`src/rtl/simple_st0_out_buffer_pkg.sv`:
```
// rtl/simple_st0_out_buffer_pkg.sv - shared sample types for the stage 0 output buffer
package simple_st0_out_buffer_pkg;

    typedef logic [31:0] float_24_8;

    typedef struct packed {
        logic      lst;
        logic      fst;
        float_24_8 data;
    } out_buf_entry_t;

endpackage

```
`src/rtl/simple_st0_out_buffer_if.sv`:
```
// rtl/simple_st0_out_buffer_if.sv - stage 0 output / stage 1 input handshake bundle
interface simple_st0_out_buffer_if;
    import simple_st0_out_buffer_pkg::*;

    float_24_8 stage_0_data_out;
    logic      stage_0_data_out_vld;
    logic      stage_0_data_out_fst;
    logic      stage_0_data_out_rdy;
    float_24_8 stage_1_data_in;
    logic      stage_1_data_in_vld;
    logic      stage_1_data_in_fst;
    logic      stage_1_data_in_lst;
    logic      stage_1_data_in_rdy;

    // buffer side
    modport slave (
        input  stage_0_data_out, stage_0_data_out_vld, stage_0_data_out_fst, stage_1_data_in_rdy,
        output stage_0_data_out_rdy, stage_1_data_in, stage_1_data_in_vld,
        output stage_1_data_in_fst, stage_1_data_in_lst
    );

    // producer/consumer side
    modport master (
        output stage_0_data_out, stage_0_data_out_vld, stage_0_data_out_fst, stage_1_data_in_rdy,
        input  stage_0_data_out_rdy, stage_1_data_in, stage_1_data_in_vld,
        input  stage_1_data_in_fst, stage_1_data_in_lst
    );

endinterface

```
`src/rtl/simple_fifo_sync.sv`:
```
// rtl/simple_fifo_sync.sv - generic DEPTH x WIDTH register FIFO with occupancy output
module simple_fifo_sync #(
    parameter int DEPTH = 8,
    parameter int WIDTH = 34
) (
    input  logic                     clk,
    input  logic                     reset,
    input  logic                     push,
    input  logic                     pop,
    input  logic [WIDTH-1:0]         wdata,
    output logic [WIDTH-1:0]         rdata,
    output logic [$clog2(DEPTH):0]   level,
    output logic                     full,
    output logic                     empty
);
    localparam int AW = $clog2(DEPTH);
    localparam logic [AW:0] LEVEL_FULL = (AW+1)'(DEPTH);

    logic [WIDTH-1:0] mem [DEPTH];
    logic [AW-1:0]    wptr;
    logic [AW-1:0]    rptr;
    logic             do_push;
    logic             do_pop;

    assign full    = (level == LEVEL_FULL);
    assign empty   = (level == '0);
    assign do_push = push & ~full;
    assign do_pop  = pop & ~empty;
    // Stale RAM contents never leak out while empty.
    assign rdata   = empty ? '0 : mem[rptr];

    always_ff @(posedge clk or negedge reset) begin
        if (!reset) begin
            wptr  <= '0;
            rptr  <= '0;
            level <= '0;
        end else begin
            if (do_push) wptr <= wptr + 1'b1;
            if (do_pop)  rptr <= rptr + 1'b1;
            if (do_push && !do_pop)      level <= level + 1'b1;
            else if (do_pop && !do_push) level <= level - 1'b1;
        end
    end

    always_ff @(posedge clk) begin
        if (do_push) mem[wptr] <= wdata;
    end

endmodule

```
`src/rtl/simple_st0_out_buffer.sv`:
```
// rtl/simple_st0_out_buffer.sv - frames stage 0 samples and buffers them for stage 1
module simple_st0_out_buffer
    import simple_st0_out_buffer_pkg::*;
#(
    parameter int FRAME_LEN = 6,
    parameter int DEPTH     = 8
) (
    input  logic                   clk,
    input  logic                   reset,
    simple_st0_out_buffer_if.slave io,
    output logic                   frame_err,
    input  logic                   frame_err_clr,
    output logic [7:0]             frame_count,
    output logic [$clog2(DEPTH):0] level
);
    localparam logic [0:0] ST_IDLE  = 1'b0;
    localparam logic [0:0] ST_FRAME = 1'b1;
    localparam logic [5:0] LAST_IDX = 6'(FRAME_LEN - 1);

    logic [0:0]     state;
    logic [5:0]     idx;
    logic           full;
    logic           empty;
    logic           push;
    logic           wr_en;
    logic           pop;
    logic           err_set;
    logic           in_fst;
    out_buf_entry_t wr_entry;
    out_buf_entry_t rd_entry;

    assign in_fst  = io.stage_0_data_out_fst;
    assign io.stage_0_data_out_rdy = ~full;
    assign push    = io.stage_0_data_out_vld & ~full;
    // Orphans in IDLE are swallowed; a fst inside a frame restarts it.
    assign wr_en   = push & ((state == ST_FRAME) | in_fst);
    assign err_set = push & (((state == ST_IDLE) & ~in_fst) | ((state == ST_FRAME) & in_fst));
    assign pop     = ~empty & io.stage_1_data_in_rdy;

    assign wr_entry.data = io.stage_0_data_out;
    assign wr_entry.fst  = in_fst;
    assign wr_entry.lst  = (state == ST_FRAME) & ~in_fst & (idx == LAST_IDX);

    assign io.stage_1_data_in_vld = ~empty;
    assign io.stage_1_data_in     = rd_entry.data;
    assign io.stage_1_data_in_fst = rd_entry.fst;
    assign io.stage_1_data_in_lst = rd_entry.lst;

    simple_fifo_sync #(
        .DEPTH (DEPTH),
        .WIDTH ($bits(out_buf_entry_t))
    ) u_fifo (
        .clk   (clk),
        .reset (reset),
        .push  (wr_en),
        .pop   (pop),
        .wdata (wr_entry),
        .rdata (rd_entry),
        .level (level),
        .full  (full),
        .empty (empty)
    );

    always_ff @(posedge clk or negedge reset) begin
        if (!reset) begin
            state       <= ST_IDLE;
            idx         <= '0;
            frame_count <= '0;
            frame_err   <= 1'b0;
        end else begin
            if (err_set)            frame_err <= 1'b1;
            else if (frame_err_clr) frame_err <= 1'b0;

            if (push) begin
                if (in_fst) begin
                    state <= ST_FRAME;
                    idx   <= 6'd1;
                end else if (state == ST_FRAME) begin
                    if (idx == LAST_IDX) begin
                        state       <= ST_IDLE;
                        idx         <= '0;
                        frame_count <= frame_count + 8'd1;
                    end else begin
                        idx <= idx + 6'd1;
                    end
                end
            end
        end
    end

endmodule

```
`src/flat_wrapper.sv`:
```
// flat-port wrapper written by rule: the top's interface ports become plain ports
module simple_st0_out_buffer_flat import simple_st0_out_buffer_pkg::*;
#(
    parameter int FRAME_LEN = 6,
    parameter int DEPTH     = 8
)
  (clk, reset, frame_err, frame_err_clr, frame_count, level, io_stage_0_data_out, io_stage_0_data_out_vld, io_stage_0_data_out_fst, io_stage_1_data_in_rdy, io_stage_0_data_out_rdy, io_stage_1_data_in, io_stage_1_data_in_vld, io_stage_1_data_in_fst, io_stage_1_data_in_lst);
  simple_st0_out_buffer_if io_i ();
  input  logic clk;
  input  logic reset;
  output logic frame_err;
  input  logic frame_err_clr;
  output logic [7:0] frame_count;
  output logic [$clog2(DEPTH):0] level;
  input wire logic [$bits(io_i.stage_0_data_out)-1:0] io_stage_0_data_out;
  input wire logic [$bits(io_i.stage_0_data_out_vld)-1:0] io_stage_0_data_out_vld;
  input wire logic [$bits(io_i.stage_0_data_out_fst)-1:0] io_stage_0_data_out_fst;
  input wire logic [$bits(io_i.stage_1_data_in_rdy)-1:0] io_stage_1_data_in_rdy;
  output wire logic [$bits(io_i.stage_0_data_out_rdy)-1:0] io_stage_0_data_out_rdy;
  output wire logic [$bits(io_i.stage_1_data_in)-1:0] io_stage_1_data_in;
  output wire logic [$bits(io_i.stage_1_data_in_vld)-1:0] io_stage_1_data_in_vld;
  output wire logic [$bits(io_i.stage_1_data_in_fst)-1:0] io_stage_1_data_in_fst;
  output wire logic [$bits(io_i.stage_1_data_in_lst)-1:0] io_stage_1_data_in_lst;
  assign io_i.stage_0_data_out = io_stage_0_data_out;
  assign io_i.stage_0_data_out_vld = io_stage_0_data_out_vld;
  assign io_i.stage_0_data_out_fst = io_stage_0_data_out_fst;
  assign io_i.stage_1_data_in_rdy = io_stage_1_data_in_rdy;
  assign io_stage_0_data_out_rdy = io_i.stage_0_data_out_rdy;
  assign io_stage_1_data_in = io_i.stage_1_data_in;
  assign io_stage_1_data_in_vld = io_i.stage_1_data_in_vld;
  assign io_stage_1_data_in_fst = io_i.stage_1_data_in_fst;
  assign io_stage_1_data_in_lst = io_i.stage_1_data_in_lst;
  simple_st0_out_buffer #(.FRAME_LEN(FRAME_LEN), .DEPTH(DEPTH)) u_core (.clk(clk), .reset(reset), .io(io_i), .frame_err(frame_err), .frame_err_clr(frame_err_clr), .frame_count(frame_count), .level(level));
endmodule
```
`config.mk`:
```
export PLATFORM = ihp-sg13g2
export DESIGN_NAME = simple_st0_out_buffer_flat
export DESIGN_NICKNAME = d
export VERILOG_FILES = /design/src/rtl/simple_st0_out_buffer_pkg.sv /design/src/rtl/simple_st0_out_buffer_if.sv /design/src/rtl/simple_fifo_sync.sv /design/src/rtl/simple_st0_out_buffer.sv /design/src/flat_wrapper.sv
export SDC_FILE = /design/constraint.sdc
export NUM_CORES = 1
export LEC_CHECK = 0
export ABC_AREA = 1
export BUFFER_PORTS_ARGS = -buffer_cell sg13g2_buf_2
export CAP_MARGIN = 30
export CORE_UTILIZATION = 45
export DETAILED_ROUTE_END_ITERATION = 10
export PLACE_DENSITY = 0.67
export SYNTH_ARGS = -nofsm -noshare
export SYNTH_HDL_FRONTEND = slang
export SYNTH_SLANG_ARGS = --single-unit
export TNS_END_PERCENT = 20
```
`constraint.sdc`:
```
create_clock -name clk -period 1.2 [get_ports clk]
set_input_delay 0.12 -clock clk [delete_from_list [all_inputs] [get_ports clk]]
set_output_delay 0.12 -clock clk [all_outputs]
set_load 0.1 [all_outputs]
```
# After elaboration in Yosys (flattened, before gate mapping)
# Memory sizes are Yosys's and may differ from the RTL's.
# Cells that the tools add are included.
# Widths: inputs -> output; s select.
dict set report totals {
  regBits 26
  mem_bits_rw 272
  inputBits 38
  memories 1
}
dict set report op_classes {
  n_addsub 6
  n_eq_ne 2
  mux 13
  bitwise 16
  n_reduce_logical 10
}
# memory depth word_bits rd rd_clocked_by_memory_dff wr line_no
set mem_list {}
lappend mem_list {u_core.u_fifo.mem 8 34 1 0 1 simple_fifo_sync.sv:19} ;# logic [WIDTH-1:0] mem [DEPTH];
# op n
set ops {}
lappend ops {{$mux 34} 1}
lappend ops {{$mux 6} 3}
lappend ops {{$and 1x1->1} 10}
lappend ops {{$add 8x1->8 const B} 1}
lappend ops {{$mux 4} 2}
lappend ops {{$mux 1} 7}
lappend ops {{$add 3x1->3 const B} 2}
lappend ops {{$add 6x1->6 const B} 1}
lappend ops {{$eq 6x3->1 const B} 1}
lappend ops {{$reduce_bool 2->1} 3}
lappend ops {{$add 4x1->4 const B} 1}
lappend ops {{$eq 4x4->1 const B} 1}
lappend ops {{$logic_not 4->1} 1}
lappend ops {{$not 1->1} 4}
lappend ops {{$reduce_and 4->1} 1}
lappend ops {{$sub 4x1->4 const B} 1}
lappend ops {{$logic_and 1x1->1} 2}
lappend ops {{$logic_not 1->1} 2}
lappend ops {{$or 1x1->1} 2}
lappend ops {{$reduce_and 2->1} 1}

# Longest topological paths before layout
# Gate-level depths: netlist of the first run.
dict set report logic_depth {
  ltp_word 9
  mapped_depth 14
  ltp_nobuf 13
}

# Cells and area by module
# From an unflattened synthesis of the first run, not the netlist that was laid out.
dict set report unflattened {
  hier_cells 1552
  area_unflattened_um2 25775.6
}
# mod instances cells_per_inst area_per_inst_um2
set by_module_without_submodules {}
lappend by_module_without_submodules {simple_fifo_sync 1 1447 24197.1}
lappend by_module_without_submodules {simple_st0_out_buffer 1 105 1578.5}

# Worst setup path after synthesis of the first run
# Ideal clock, no wire load.
dict set report synth_timing {
  path_kind {register -> output}
  start {reg u_core.u_fifo.level[0]}
  end {out io_stage_1_data_in[23]}
  arrival_ns 1.686
  t_required_ns 1.080
  slack_ns -0.606
  path_stages_with_launch 6
  cell_sequence {dfrbpq_1 nor2_2 nand2_1 buf_4 buf_1 and3_1}
}
dict set report synth_between {
  elab_chain_len 2
}
# item line_no
set synth_lines {}
lappend synth_lines {{from (decl)} simple_fifo_sync.sv:12} ;# output logic [$clog2(DEPTH):0] level,
lappend synth_lines {{from (signal assigned)} simple_fifo_sync.sv:40} ;# if (do_push && !do_pop) level <= level + 1'b1;
lappend synth_lines {{from (signal assigned)} simple_fifo_sync.sv:41} ;# else if (do_pop && !do_push) level <= level - 1'b1;
lappend synth_lines {{$logic_not 4->1} simple_fifo_sync.sv:26} ;# assign empty = (level == '0);
lappend synth_lines {{$mux 34} simple_fifo_sync.sv:30} ;# assign rdata = empty ? '0 : mem[rptr];
lappend synth_lines {{to (decl)} flat_wrapper.sv:20} ;# output wire logic [$bits(io_i.stage_1_data_in)-1:0] io_stage_1_data_in;
# Every way passes these cells.

# Worst setup path in the final report of the first run
dict set report layout_timing {
  start {reg u_core.u_fifo.rptr[0]}
  end {out io_stage_1_data_in[24]}
}
dict set report layout_between {
  elab_chain_len 2
}
# item line_no
set layout_lines {}
lappend layout_lines {{from (decl)} simple_fifo_sync.sv:21} ;# logic [AW-1:0] rptr;
lappend layout_lines {{from (signal assigned)} simple_fifo_sync.sv:39} ;# if (do_pop) rptr <= rptr + 1'b1;
lappend layout_lines {{$mem_v2 8x34} -}
lappend layout_lines {{$mux 34} simple_fifo_sync.sv:30}
# Every way passes these cells.

==> results.toml, run 1 <==
[synth]
netlist.area_leader.share_pct = 57.49
synth_most_common_cell = "dfrbpq_1"
yosysWarnings = 1
avgSynthCellArea_um2 = 16.74
synth_common_cells = "dfrbpq_1, nand2_1, o21ai_1, nand3_1, nand2b_1"
synth_area_leaders = "dfrbpq_1, o21ai_1, nand2_1, nand3_1, nand2b_1"
ys_ff_latch = 298
yosysUniqueCellTypes = 28
seq_area_frac_synth_pct = 57.49
syn_inst = 1517
synth_top_cell_by_area = "dfrbpq_1"
synthFlopType = "dfrbpq_1"
synthesis.area_mm2 = 0.02540

[timing]
setup_viol = 295
report.final.slew_viol_count = 0
rsz0062_at_grt = "yes"
fin_worst_skew_ns = 0.007425
layout_min_cycle_time_ns = 1.478
max_freq_mhz = 676.6
fin_crit_sh_pct = 123.2
drv_fanout = 0
slew_headroom_pct = 90.68
fin_ws_ns = -0.2780
final_hold_viol_count = 0
tightest_slew_ns = 0.2338

[cts]
cts.sinks = 298
cts_buffer_depth = 3
clk_latency_ns = 0.31
path_clk_slew_ns = 0.03
cts_tree = "built"
root_buffer = "buf_8"
cts_made_buffers = 47
htreeDepth = 3

[final_layout]
n_antenna_cell = 0
drive_gt1_share_pct = 22.91
final_cells = 2065
area_delta_synth_final_pct = 40.14
finalNetCount = 2102
fillers = 2648
design_area_mm2 = 0.03559

[power_and_ir_drop]
ir_drop_mv = 19.62
combPwrFrac_pct = 44.8
power_mw = 53.68
p_per_area_mw_per_mm2 = 1508
pwr-share-clk_pct = 15.7
power_leakage_nw = 1582
p_int_mw = 36.98
switching_share_pct = 31.10
power_switching_mw = 16.70
pwr-share-seq_pct = 39.5

[worst_setup_path]
max_stage_delay_ns = 0.23
r2r_setup_slack_ns = -0.17
cp-end-kind = "output port"
critPathArrivalTime_ns = 1.36
worstReg2RegEnd = "u_core.u_fifo.mem[3][26]"
r2r_cells = 12
critPathLaunchType = "flop"
cp_data_required_time_ns = 1.08
crit_type = "reg -> out"
reg2reg_from = "u_core.u_fifo.level[3]"
crit_slowest_cell = "dfrbpq_2"
crit_fanout = 8
path_cells = "nor2_2, buf_8, buf_16, buf_8, a22oi_1, nand3_1, and3_2, buf_16"
cp_num_buf_inv = 4
cp_top_family = "buffers and inverters"

[floorplanning]
chipHeight_um = 272.6
fp.coreArea_mm2 = 0.05557
rows = 62
tapCellCount = 0
dieArea_mm2 = 0.07429
die_w_um = 272.6
pin_count = 87
initial_core_util_pct = 45.70

[global_route]
grt_overflow_total = 0
grt_pass1_wl_um = 79990
globalRouteTotalUtil_pct = 8.974
grt_pass1_vias = 11880
antenna_found_initial = 0
grt_start_max_net_pins = 9

[outcome]
status = "complete, but fails checks"
failed_checks = "setup timing"

[place]
place_area_mm2 = 0.03102
port_buffers = 86
gp_congestion = 0.4648
dp.final_hpwl_um = 37600
dp.cells = 1989

[detailed_routing]
vias = 11870
antenna_left = 0
wl_um = 52300
wl_metal2_um = 29200
drc_errors = 0
drt_iter0_markers = 563
wl_metal4_um = 1568
metal3_length_um = 21510
routedWlPerCell_um = 25.33
vias_per_cell = 5.749
firstDrtPassIters = 4

[min_path]
hold_path.class = "in -> async"

[run]
cap_violations = 0
[per-stage QoR]
stage	worst slack, ns	setup TNS [ns]	util, %	hold slack [ns]
after CTS	-0.2752	-28.73	62.45	0.04167
after floorplan	-0.3749	-82.19	-	0.2015
final	-0.2780	-30.48	64.05	0.06164
after detailed placement	-0.09334	-9.484	55.81	0.2741
after global routing	-0.3615	-55.24	64.05	0.03696
after global placement	-0.09758	-6.655	55.81	0.2623
[cells by family after synthesis]
kind of cell	synth area share (%)
compound gates	13.12
buf+inv	6.080
flops	57.49
xor+xnor	0.9145
simple gates	21.94
mux	0.4287
other cells	0.02858
[power by group through the flow]
stage	Combinational (mW)	Sequential, mW	Clock (mW)
6_report	24.1	21.2	8.40
3_5_place_dp	21.5	21.2	0
4_1_cts	23.3	21.2	8.46
2_1_floorplan	11.9	21.1	0
3_3_place_gp	21.2	21.1	0
5_1_grt	25.5	21.6	8.80
[what timing repair did]
action	4_1_cts	5_1_grt
hold endpoints to repair	1	0
pin swaps	24	28
setup buffers	23	7
hold buffers	1	0
cloned	0	0
setup endpoints to repair	257	323
gates resized for setup	210	106
[worst max-delay path by stage]
stage	startpoint	to	slack (ns)	cells after the start
after global routing	u_core.u_fifo.rptr[0]	io_stage_1_data_in[24]	-0.36	8
after global placement	u_core.u_fifo.level[3]	u_core.u_fifo.mem[3][20]	-0.1	10
after detailed placement	u_core.u_fifo.level[3]	u_core.u_fifo.mem[3][20]	-0.09	10
after CTS	u_core.u_fifo.rptr[0]	io_stage_1_data_in[31]	-0.28	8
after floorplan	u_core.u_fifo.level[3]	u_core.u_fifo.level[3]	-0.37	14
final	u_core.u_fifo.rptr[0]	io_stage_1_data_in[24]	-0.28	8
[metal layers]
layer | up-vias | part of all wire (%) | track usage [%]
Metal5 | - | 0.038 | 0
Metal4 | 2 | 3.0 | 0.07498
Metal3 | 246 | 41 | 13.93
Metal2 | 5475 | 56 | 22.74
Metal1 | 6149 | - | -
[sequential cells by signal, summed over array words and instances (netlist names)]
signal               flops
u_core.u_fifo.wptr       3
u_core.u_fifo.rptr       3
u_core.u_fifo.level      4
u_core.frame_count       8
u_core.frame_err         1
u_core.state             1
u_core.idx               6
u_core.u_fifo.mem      272
[worst reg2reg max path, stage by stage, from the launching register on]
cell	delay, ns
dfrbpq_2	0.18
buf_2	0.07
inv_2	0.03
nor2_2	0.03
nand2_2	0.03
nand3_1	0.10
buf_4	0.12
nor2_2	0.11
nand3_1	0.16
buf_2	0.14
buf_16	0.09
buf_16	0.08
o21ai_1	0.09
[cell type report]
class                           count  area (um2)  share of cell area, %
Sequential cell                   298       14610                  41.05
Multi-Input combinational cell   1040        9538                  26.80
Timing Repair Buffer              344        7038                  19.77
Clock buffer                       50        2072                  5.822
Tie cell                          272        1974                  5.546
Inverter                           61       359.3                  1.009
[placed cells by master (no fill, tap or decap)]
cell type	netlist	final
dfrbpq_1	298	292
tiehi	1	272
nand2_1	248	222
o21ai_1	210	210
nand3_1	145	145
nand2b_1	133	133
buf_16	0	116
buf_2	24	104
buf_8	11	84
a21oi_1	97	76
nor2_1	79	59
buf_1	64	53
inv_1	58	52
a22oi_1	49	49
buf_4	18	36
and3_2	0	34
nand2_2	3	29
nor2_2	7	27
a21oi_2	1	22
xnor2_1	13	13
inv_2	2	6
mux2_1	6	6
dfrbpq_2	0	6
inv_4	1	3
nor3_2	3	3
nand4_1	3	3
xor2_1	3	3
nor2b_2	0	3
and2_1	1	1
nor3_1	1	1
nor2b_1	4	1
dlygate4sd3_1	0	1
Power figures use the tool's default switching activity.
==> run 2, diff against run 1 <==
--- a/config.mk
+++ b/config.mk
@@ -13,5 +13,6 @@
 export PLACE_DENSITY = 0.67
 export SYNTH_ARGS = -nofsm -noshare
 export SYNTH_HDL_FRONTEND = slang
+export SYNTH_HIERARCHICAL = 1
 export SYNTH_SLANG_ARGS = --single-unit
 export TNS_END_PERCENT = 20
==> run 2 against run 1 <==
Effect of this change:
- the run still ends with setup timing unresolved
- combinational power barely moved
- die area rose by 1.3%
- via count rose by 2.4%
- clock power rose by 0.6%
- routed wire length rose by 2.3%
- sequential power barely moved
- sequential cell count did not move
- utilization rose by 0.45 points
- sequential share of layout area fell by 0.61 points
- setup slack got worse by 0.073 ns
- synthesized cell count rose by 2.3%
- critical path type unchanged
- largest cell class unchanged
- highest routed layer unchanged
==> results.toml, run 2 <==
[worst_setup_path]
crit_fanout = 8
critPathArrivalTime_ns = 1.43
startpoint = "u_core/u_fifo/rptr[0]"
critPathLaunchType = "flop"
reg2reg_from = "u_core/u_fifo/level[3]"
cp-end-kind = "output port"
cp_data_required_time_ns = 1.08
crit_type = "reg -> out"

[place]
dp.final_hpwl_um = 37840
place_area_mm2 = 0.03154
gp_congestion = 0.4859
port_buffers = 86

[timing]
slew_headroom_pct = 89.21
rsz0062_at_grt = "yes"
drv_fanout = 0
fin_worst_skew_ns = 0.01226
final_hold_viol_count = 0
setup_viol = 318
fin_crit_sh_pct = 129.2
layout_min_cycle_time_ns = 1.550
max_freq_mhz = 645.0
report.final.slew_viol_count = 0
setup_tns_ns = -73.43
tightest_slew_ns = 0.2705
fin_ws_ns = -0.3505

[global_route]
grt_overflow_total = 0
grt_pass1_wl_um = 80700
grt_pass1_vias = 12070
grt_start_max_net_pins = 9
globalRouteTotalUtil_pct = 8.835
antenna_found_initial = 0

[final_layout]
design_area_mm2 = 0.03613
final_cell_mix = "nand2_1, dfrbpq_1, o21ai_1"
drive_gt1_share_pct = 21.76
finalNetCount = 2174
largest_register_ffs = 272
top_regs = "u_core/u_fifo/mem x272, u_core/frame_count x8, u_core/idx x6"
largest-register = "u_core/u_fifo/mem"
n_antenna_cell = 0
area_delta_synth_final_pct = 40.16
final_common_cell = "nand2_1"

[floorplanning]
rows = 62
tapCellCount = 0
chipHeight_um = 274.3
initial_core_util_pct = 46.01
dieArea_mm2 = 0.07526
fp.coreArea_mm2 = 0.05602
die_w_um = 274.3
pin_count = 87

[outcome]
status = "complete, but fails checks"
failed_checks = "setup timing"

[power_and_ir_drop]
ir_drop_mv = 31.84
power_leakage_nw = 1583
p_int_mw = 36.68
switching_share_pct = 31.47
p_per_area_mw_per_mm2 = 1482
pwr-share-clk_pct = 15.8
pwr-share-seq_pct = 39.3
power_switching_mw = 16.85
combPwrFrac_pct = 44.9

[synth]
yosysWarnings = 5
synthesis.area_mm2 = 0.02578
yosysUniqueCellTypes = 33
seq_area_frac_synth_pct = 56.64
synth_area_leaders = "dfrbpq_1, o21ai_1, nand2_1, nand3_1, nand2b_1"
synthFlopType = "dfrbpq_1"
netlist.area_leader.share_pct = 56.64
avgSynthCellArea_um2 = 16.61
ys_ff_latch = 298
synth_top_cell_by_area = "dfrbpq_1"
syn_inst = 1552
synth_common_cells = "nand2_1, dfrbpq_1, o21ai_1, nand3_1, nand2b_1"
synth_most_common_cell = "nand2_1"

[detailed_routing]
firstDrtPassIters = 5
metal3_length_um = 22910
wl_metal2_um = 28960
drc_errors = 0
drt_iter0_markers = 569
routed.top_layer = "Metal5"
wl_um = 53520
wl_metal4_um = 1618
vias = 12150
antenna_left = 0
routedWlPerCell_um = 25.04
vias_per_cell = 5.687

[cts]
cts.sinks = 298
clk_latency_ns = 0.31
cts_buffer_depth = 3
path_clk_slew_ns = 0.03
htreeDepth = 3
root_buffer = "buf_8"
cts_made_buffers = 47
cts_tree = "built"

[min_path]
hold_path.class = "in -> async"

[run]
cap_violations = 0
run 2: metrics by stage:
| step | util [%] | worst slack (ns) | hold slack, ns | instances | power [mW] |
|---|---|---|---|---|---|
| after floorplan | - | -0.4717 | 0.2017 | 1823 | 32.88 |
| after global placement | 56.29 | -0.3129 | 0.2650 | 2033 | 42.15 |
| after detailed placement | 56.29 | -0.3576 | 0.2759 | 2033 | 42.54 |
| after CTS | 62.27 | -0.3611 | 0.02024 | 2110 | 52.55 |
| after global routing | 64.49 | -0.4625 | 0.008080 | 2137 | 55.66 |
| final | 64.49 | -0.3505 | 0.03894 | 2137 | 53.53 |
run 2: worst paths after layout:
path                                       endpoint  slack [ns]  cells past startpoint
max in group asynchronous     u_core/u_fifo/wptr[1]        0.83                      2
setup / recovery              io_stage_1_data_in[9]       -0.35                      9
min in group clk            u_core/u_fifo/mem[5][8]        0.13                      3
hold reg to reg            u_core/u_fifo/mem[4][18]        0.28                      2
setup reg to reg            u_core/u_fifo/mem[7][3]       -0.31                     16
hold / removal               u_core/u_fifo/level[0]        0.04                      1
run 2: timing repair:
item	4_1_cts	5_1_grt
hold buffers	1	0
pin swaps	21	30
resized for setup	160	108
setup buffers	26	28
hold endpoints to repair	1	0
setup endpoints to repair	311	322
run 2: cell type report:
| cell class | instances | area (um2) |
|---|---|---|
| Clock buffer | 50 | 2072 |
| Fill cell | 2624 | 19890 |
| Inverter | 70 | 433.6 |
| Multi-Input combinational cell | 1067 | 9634 |
| Sequential cell | 298 | 14610 |
| Tie cell | 272 | 1974 |
| Timing Repair Buffer | 380 | 7406 |
run 2: cells by family after synthesis:
family / after synthesis / synth area share (%)
buf+inv: 186 / 6.694
mux: 1 / 0.07039
other cells: 1 / 0.02816
simple gates: 691 / 22.67
xor+xnor: 16 / 0.9010
flops: 298 / 56.64
compound gates: 359 / 13.00
run 2: layer usage:
layer	up-vias	GRT usage, %
Metal2	5568	21.96
Metal1	6328	-
Metal3	253	14.14
Metal4	4	0.01697
Metal5	-	0
run 2: power by group through the flow:
stage,logic [mW],clock network (mW),registers [mW]
finish,24.0,8.45,21.1
global route,25.4,8.88,21.4
CTS,23.0,8.53,21.0
detailed placement,21.5,0,21.0
global placement,21.2,0,20.9
floorplan,11.9,0,21.0
run 2: critical path, stage by stage (launching register included):
cell and delay [ns]:
dfrbpq_2 0.25, buf_1 0.12, nand2_2 0.07, inv_4 0.06
buf_8 0.09, buf_8 0.08, a22oi_1 0.09, nand3_1 0.06
and3_2 0.18, buf_16 0.10
==> run 3, diff against run 2 <==
--- a/config.mk
+++ b/config.mk
@@ -9,6 +9,7 @@
 export BUFFER_PORTS_ARGS = -buffer_cell sg13g2_buf_2
 export CAP_MARGIN = 30
 export CORE_UTILIZATION = 45
+export CTS_BUF_LIST = sg13g2_buf_4 sg13g2_buf_8
 export DETAILED_ROUTE_END_ITERATION = 10
 export PLACE_DENSITY = 0.67
 export SYNTH_ARGS = -nofsm -noshare
==> run 3 against run 2 <==
Effect of this change:
- register-to-register slack is essentially flat
- maximum frequency grew 2.5%
- routed wire length is essentially flat
- largest cell class unchanged
- highest routed layer is now Metal4
- via count shrank 0.39%
- setup slack gained 0.038 ns
- power shrank 4.1%
- sequential power is essentially flat
- utilization shrank 0.76 points
- clock-buffer cell count shrank 1
- cell area shrank 1.2%
- global-route usage shrank 0.099 points
- the flow still finishes with violations (setup timing)
- clock power shrank 34%
==> results.toml, run 3 (synthesized netlist as in run 2, its figures left out) <==
[timing]
fin_crit_sh_pct = 126.0
report.final.slew_viol_count = 0
drv_fanout = 0
rsz0062_at_grt = "yes"
tightest_slew_ns = 0.2613
fin_ws_ns = -0.3120
final_hold_viol_count = 0
setup_viol = 316
fin_worst_skew_ns = 0.01183
layout_min_cycle_time_ns = 1.512
holdWs_ns = 0.06285
slew_headroom_pct = 89.58
max_freq_mhz = 661.4

[floorplanning]
pin_count = 87
rows = 62
initial_core_util_pct = 46.01
chipHeight_um = 274.3
fp.coreArea_mm2 = 0.05602
die_w_um = 274.3
tapCellCount = 0
dieArea_mm2 = 0.07526

[worst_setup_path]
path_cells = "inv_2, nor2_2, nand2_2, inv_4, inv_8, nand2_2, nor2_2, inv_2, a21oi_2, buf_2, nand3_1, buf_8, buf_16, buf_16, o21ai_1"
reg2reg_from = "u_core/u_fifo/level[3]"
cp_data_required_time_ns = 1.36
cp_top_family = "buffers and inverters"
crit_fanout = 8
r2r_setup_slack_ns = -0.31
max_stage_delay_ns = 0.19
cp-end-kind = "flop"
cp_num_buf_inv = 8
startpoint = "u_core/u_fifo/level[3]"
critPathLaunchType = "flop"
critPathArrivalTime_ns = 1.67
crit_type = "reg -> reg"
crit_slowest_cell = "dfrbpq_2"

[final_layout]
final_cells = 2132
area_delta_synth_final_pct = 38.51
fillers = 2686
multi_input_area_mm2 = 0.009615
finalNetCount = 2169
n_antenna_cell = 0
largest_register_ffs = 272
final_common_cell = "nand2_1"
largest-register = "u_core/u_fifo/mem"
seqCellArea_mm2 = 0.01461
top_regs = "u_core/u_fifo/mem x272, u_core/frame_count x8, u_core/idx x6"
final_cell_mix = "nand2_1, dfrbpq_1, o21ai_1"
design_area_mm2 = 0.03570
drive_gt1_share_pct = 21.72

[cts]
root_buffer = "buf_8"
clk_latency_ns = 0.30
htreeDepth = 3
cts_tree = "built"
cts_buffer_depth = 3
cts.sinks = 298
cts_made_buffers = 47
path_clk_slew_ns = 0.03

[global_route]
grt_pass1_wl_um = 79880
antenna_found_initial = 0
grt_start_max_net_pins = 9
grt_overflow_total = 0
globalRouteTotalUtil_pct = 8.736
grt_pass1_vias = 12070

[outcome]
failed_checks = "setup timing"
status = "complete, but fails checks"

[run]
cap_violations = 0

[place]
port_buffers = 86
dp.cells = 2033
gp_congestion = 0.4859
place_area_mm2 = 0.03154
dp.final_hpwl_um = 37840

[detailed_routing]
vias = 12110
routedWlPerCell_um = 25.10
vias_per_cell = 5.678
antenna_left = 0
drt_iter0_markers = 615
firstDrtPassIters = 5
wl_um = 53510
drc_errors = 0

[min_path]
hold_path.class = "in -> async"

[power_and_ir_drop]
p_per_area_mw_per_mm2 = 1438
ir_drop_mv = 38.16
power_leakage_nw = 1593
power_mw = 51.35
==> run 3: cell count changes in the layout (fill, tap and decap cells not counted), moves of 2 or more <==
cell     delta
buf_16     -28
buf_8      +45
buf_1       -8
nand2_2     -4
buf_4       -6
nand2_1     +4
buf_2       -9
inv_8       +2
==> run 3: worst register-to-register path: cells and delay by family (launching register included) <==
family	cells	stage delay (ns)
simple gates	5	0.35
compound gates	2	0.23
flops	1	0.19
buf+inv	8	0.60
==> run 3: report_power, final <==
part	switching (mW)	internal (mW)	total, mW
clock	2.55	3.03	5.58
combinational	12.4	12.4	24.8
sequential	1.60	19.4	21.0
==> run 3: final timing paths <==
path,cells past startpoint,end
worst max-delay path,15,u_core/u_fifo/mem[1][17]
worst min-delay path,1,u_core/u_fifo/level[0]
worst max register to register,15,u_core/u_fifo/mem[1][17]
worst min register to register,2,u_core/u_fifo/mem[4][18]
max in group asynchronous,2,u_core/state
min in group clk,3,u_core/u_fifo/mem[5][1]
==> run 3: repair_timing <==
action	CTS	global route
gates cloned	0	0
hold buffers	1	0
resized for setup	153	150
setup buffers	27	21
endpoints found under the setup margin	312	321
pin swaps	26	50
endpoints found under the hold margin	1	0
==> run 3: layout make-up <==
cell class                 instances  share of cell area, %
tie                              272                  5.529
inverter                          70                  1.245
timing repair buffer             375                  22.09
sequential                       298                  40.92
multi-input combinational       1067                  26.93
clock inverter                     1                0.05082
clock buffer                      49                  3.237
==> run 3: metal layers <==
layer,GRT usage [%],wire (um),vias up
Metal4,0.01697,1440,0
Metal5,0,0,-
Metal1,-,-,6323
Metal3,14.19,22970,247
Metal2,21.44,29100,5536
==> run 3: through the flow <==
step	utilization, %	TNS [ns]	setup slack, ns
6_report	63.73	-73.96	-0.3120
5_1_grt	63.73	-101.22	-0.4052
3_3_place_gp	56.29	-59.22	-0.3129
4_1_cts	60.62	-56.11	-0.3397
3_5_place_dp	56.29	-69.80	-0.3576
2_1_floorplan	-	-125.77	-0.4717
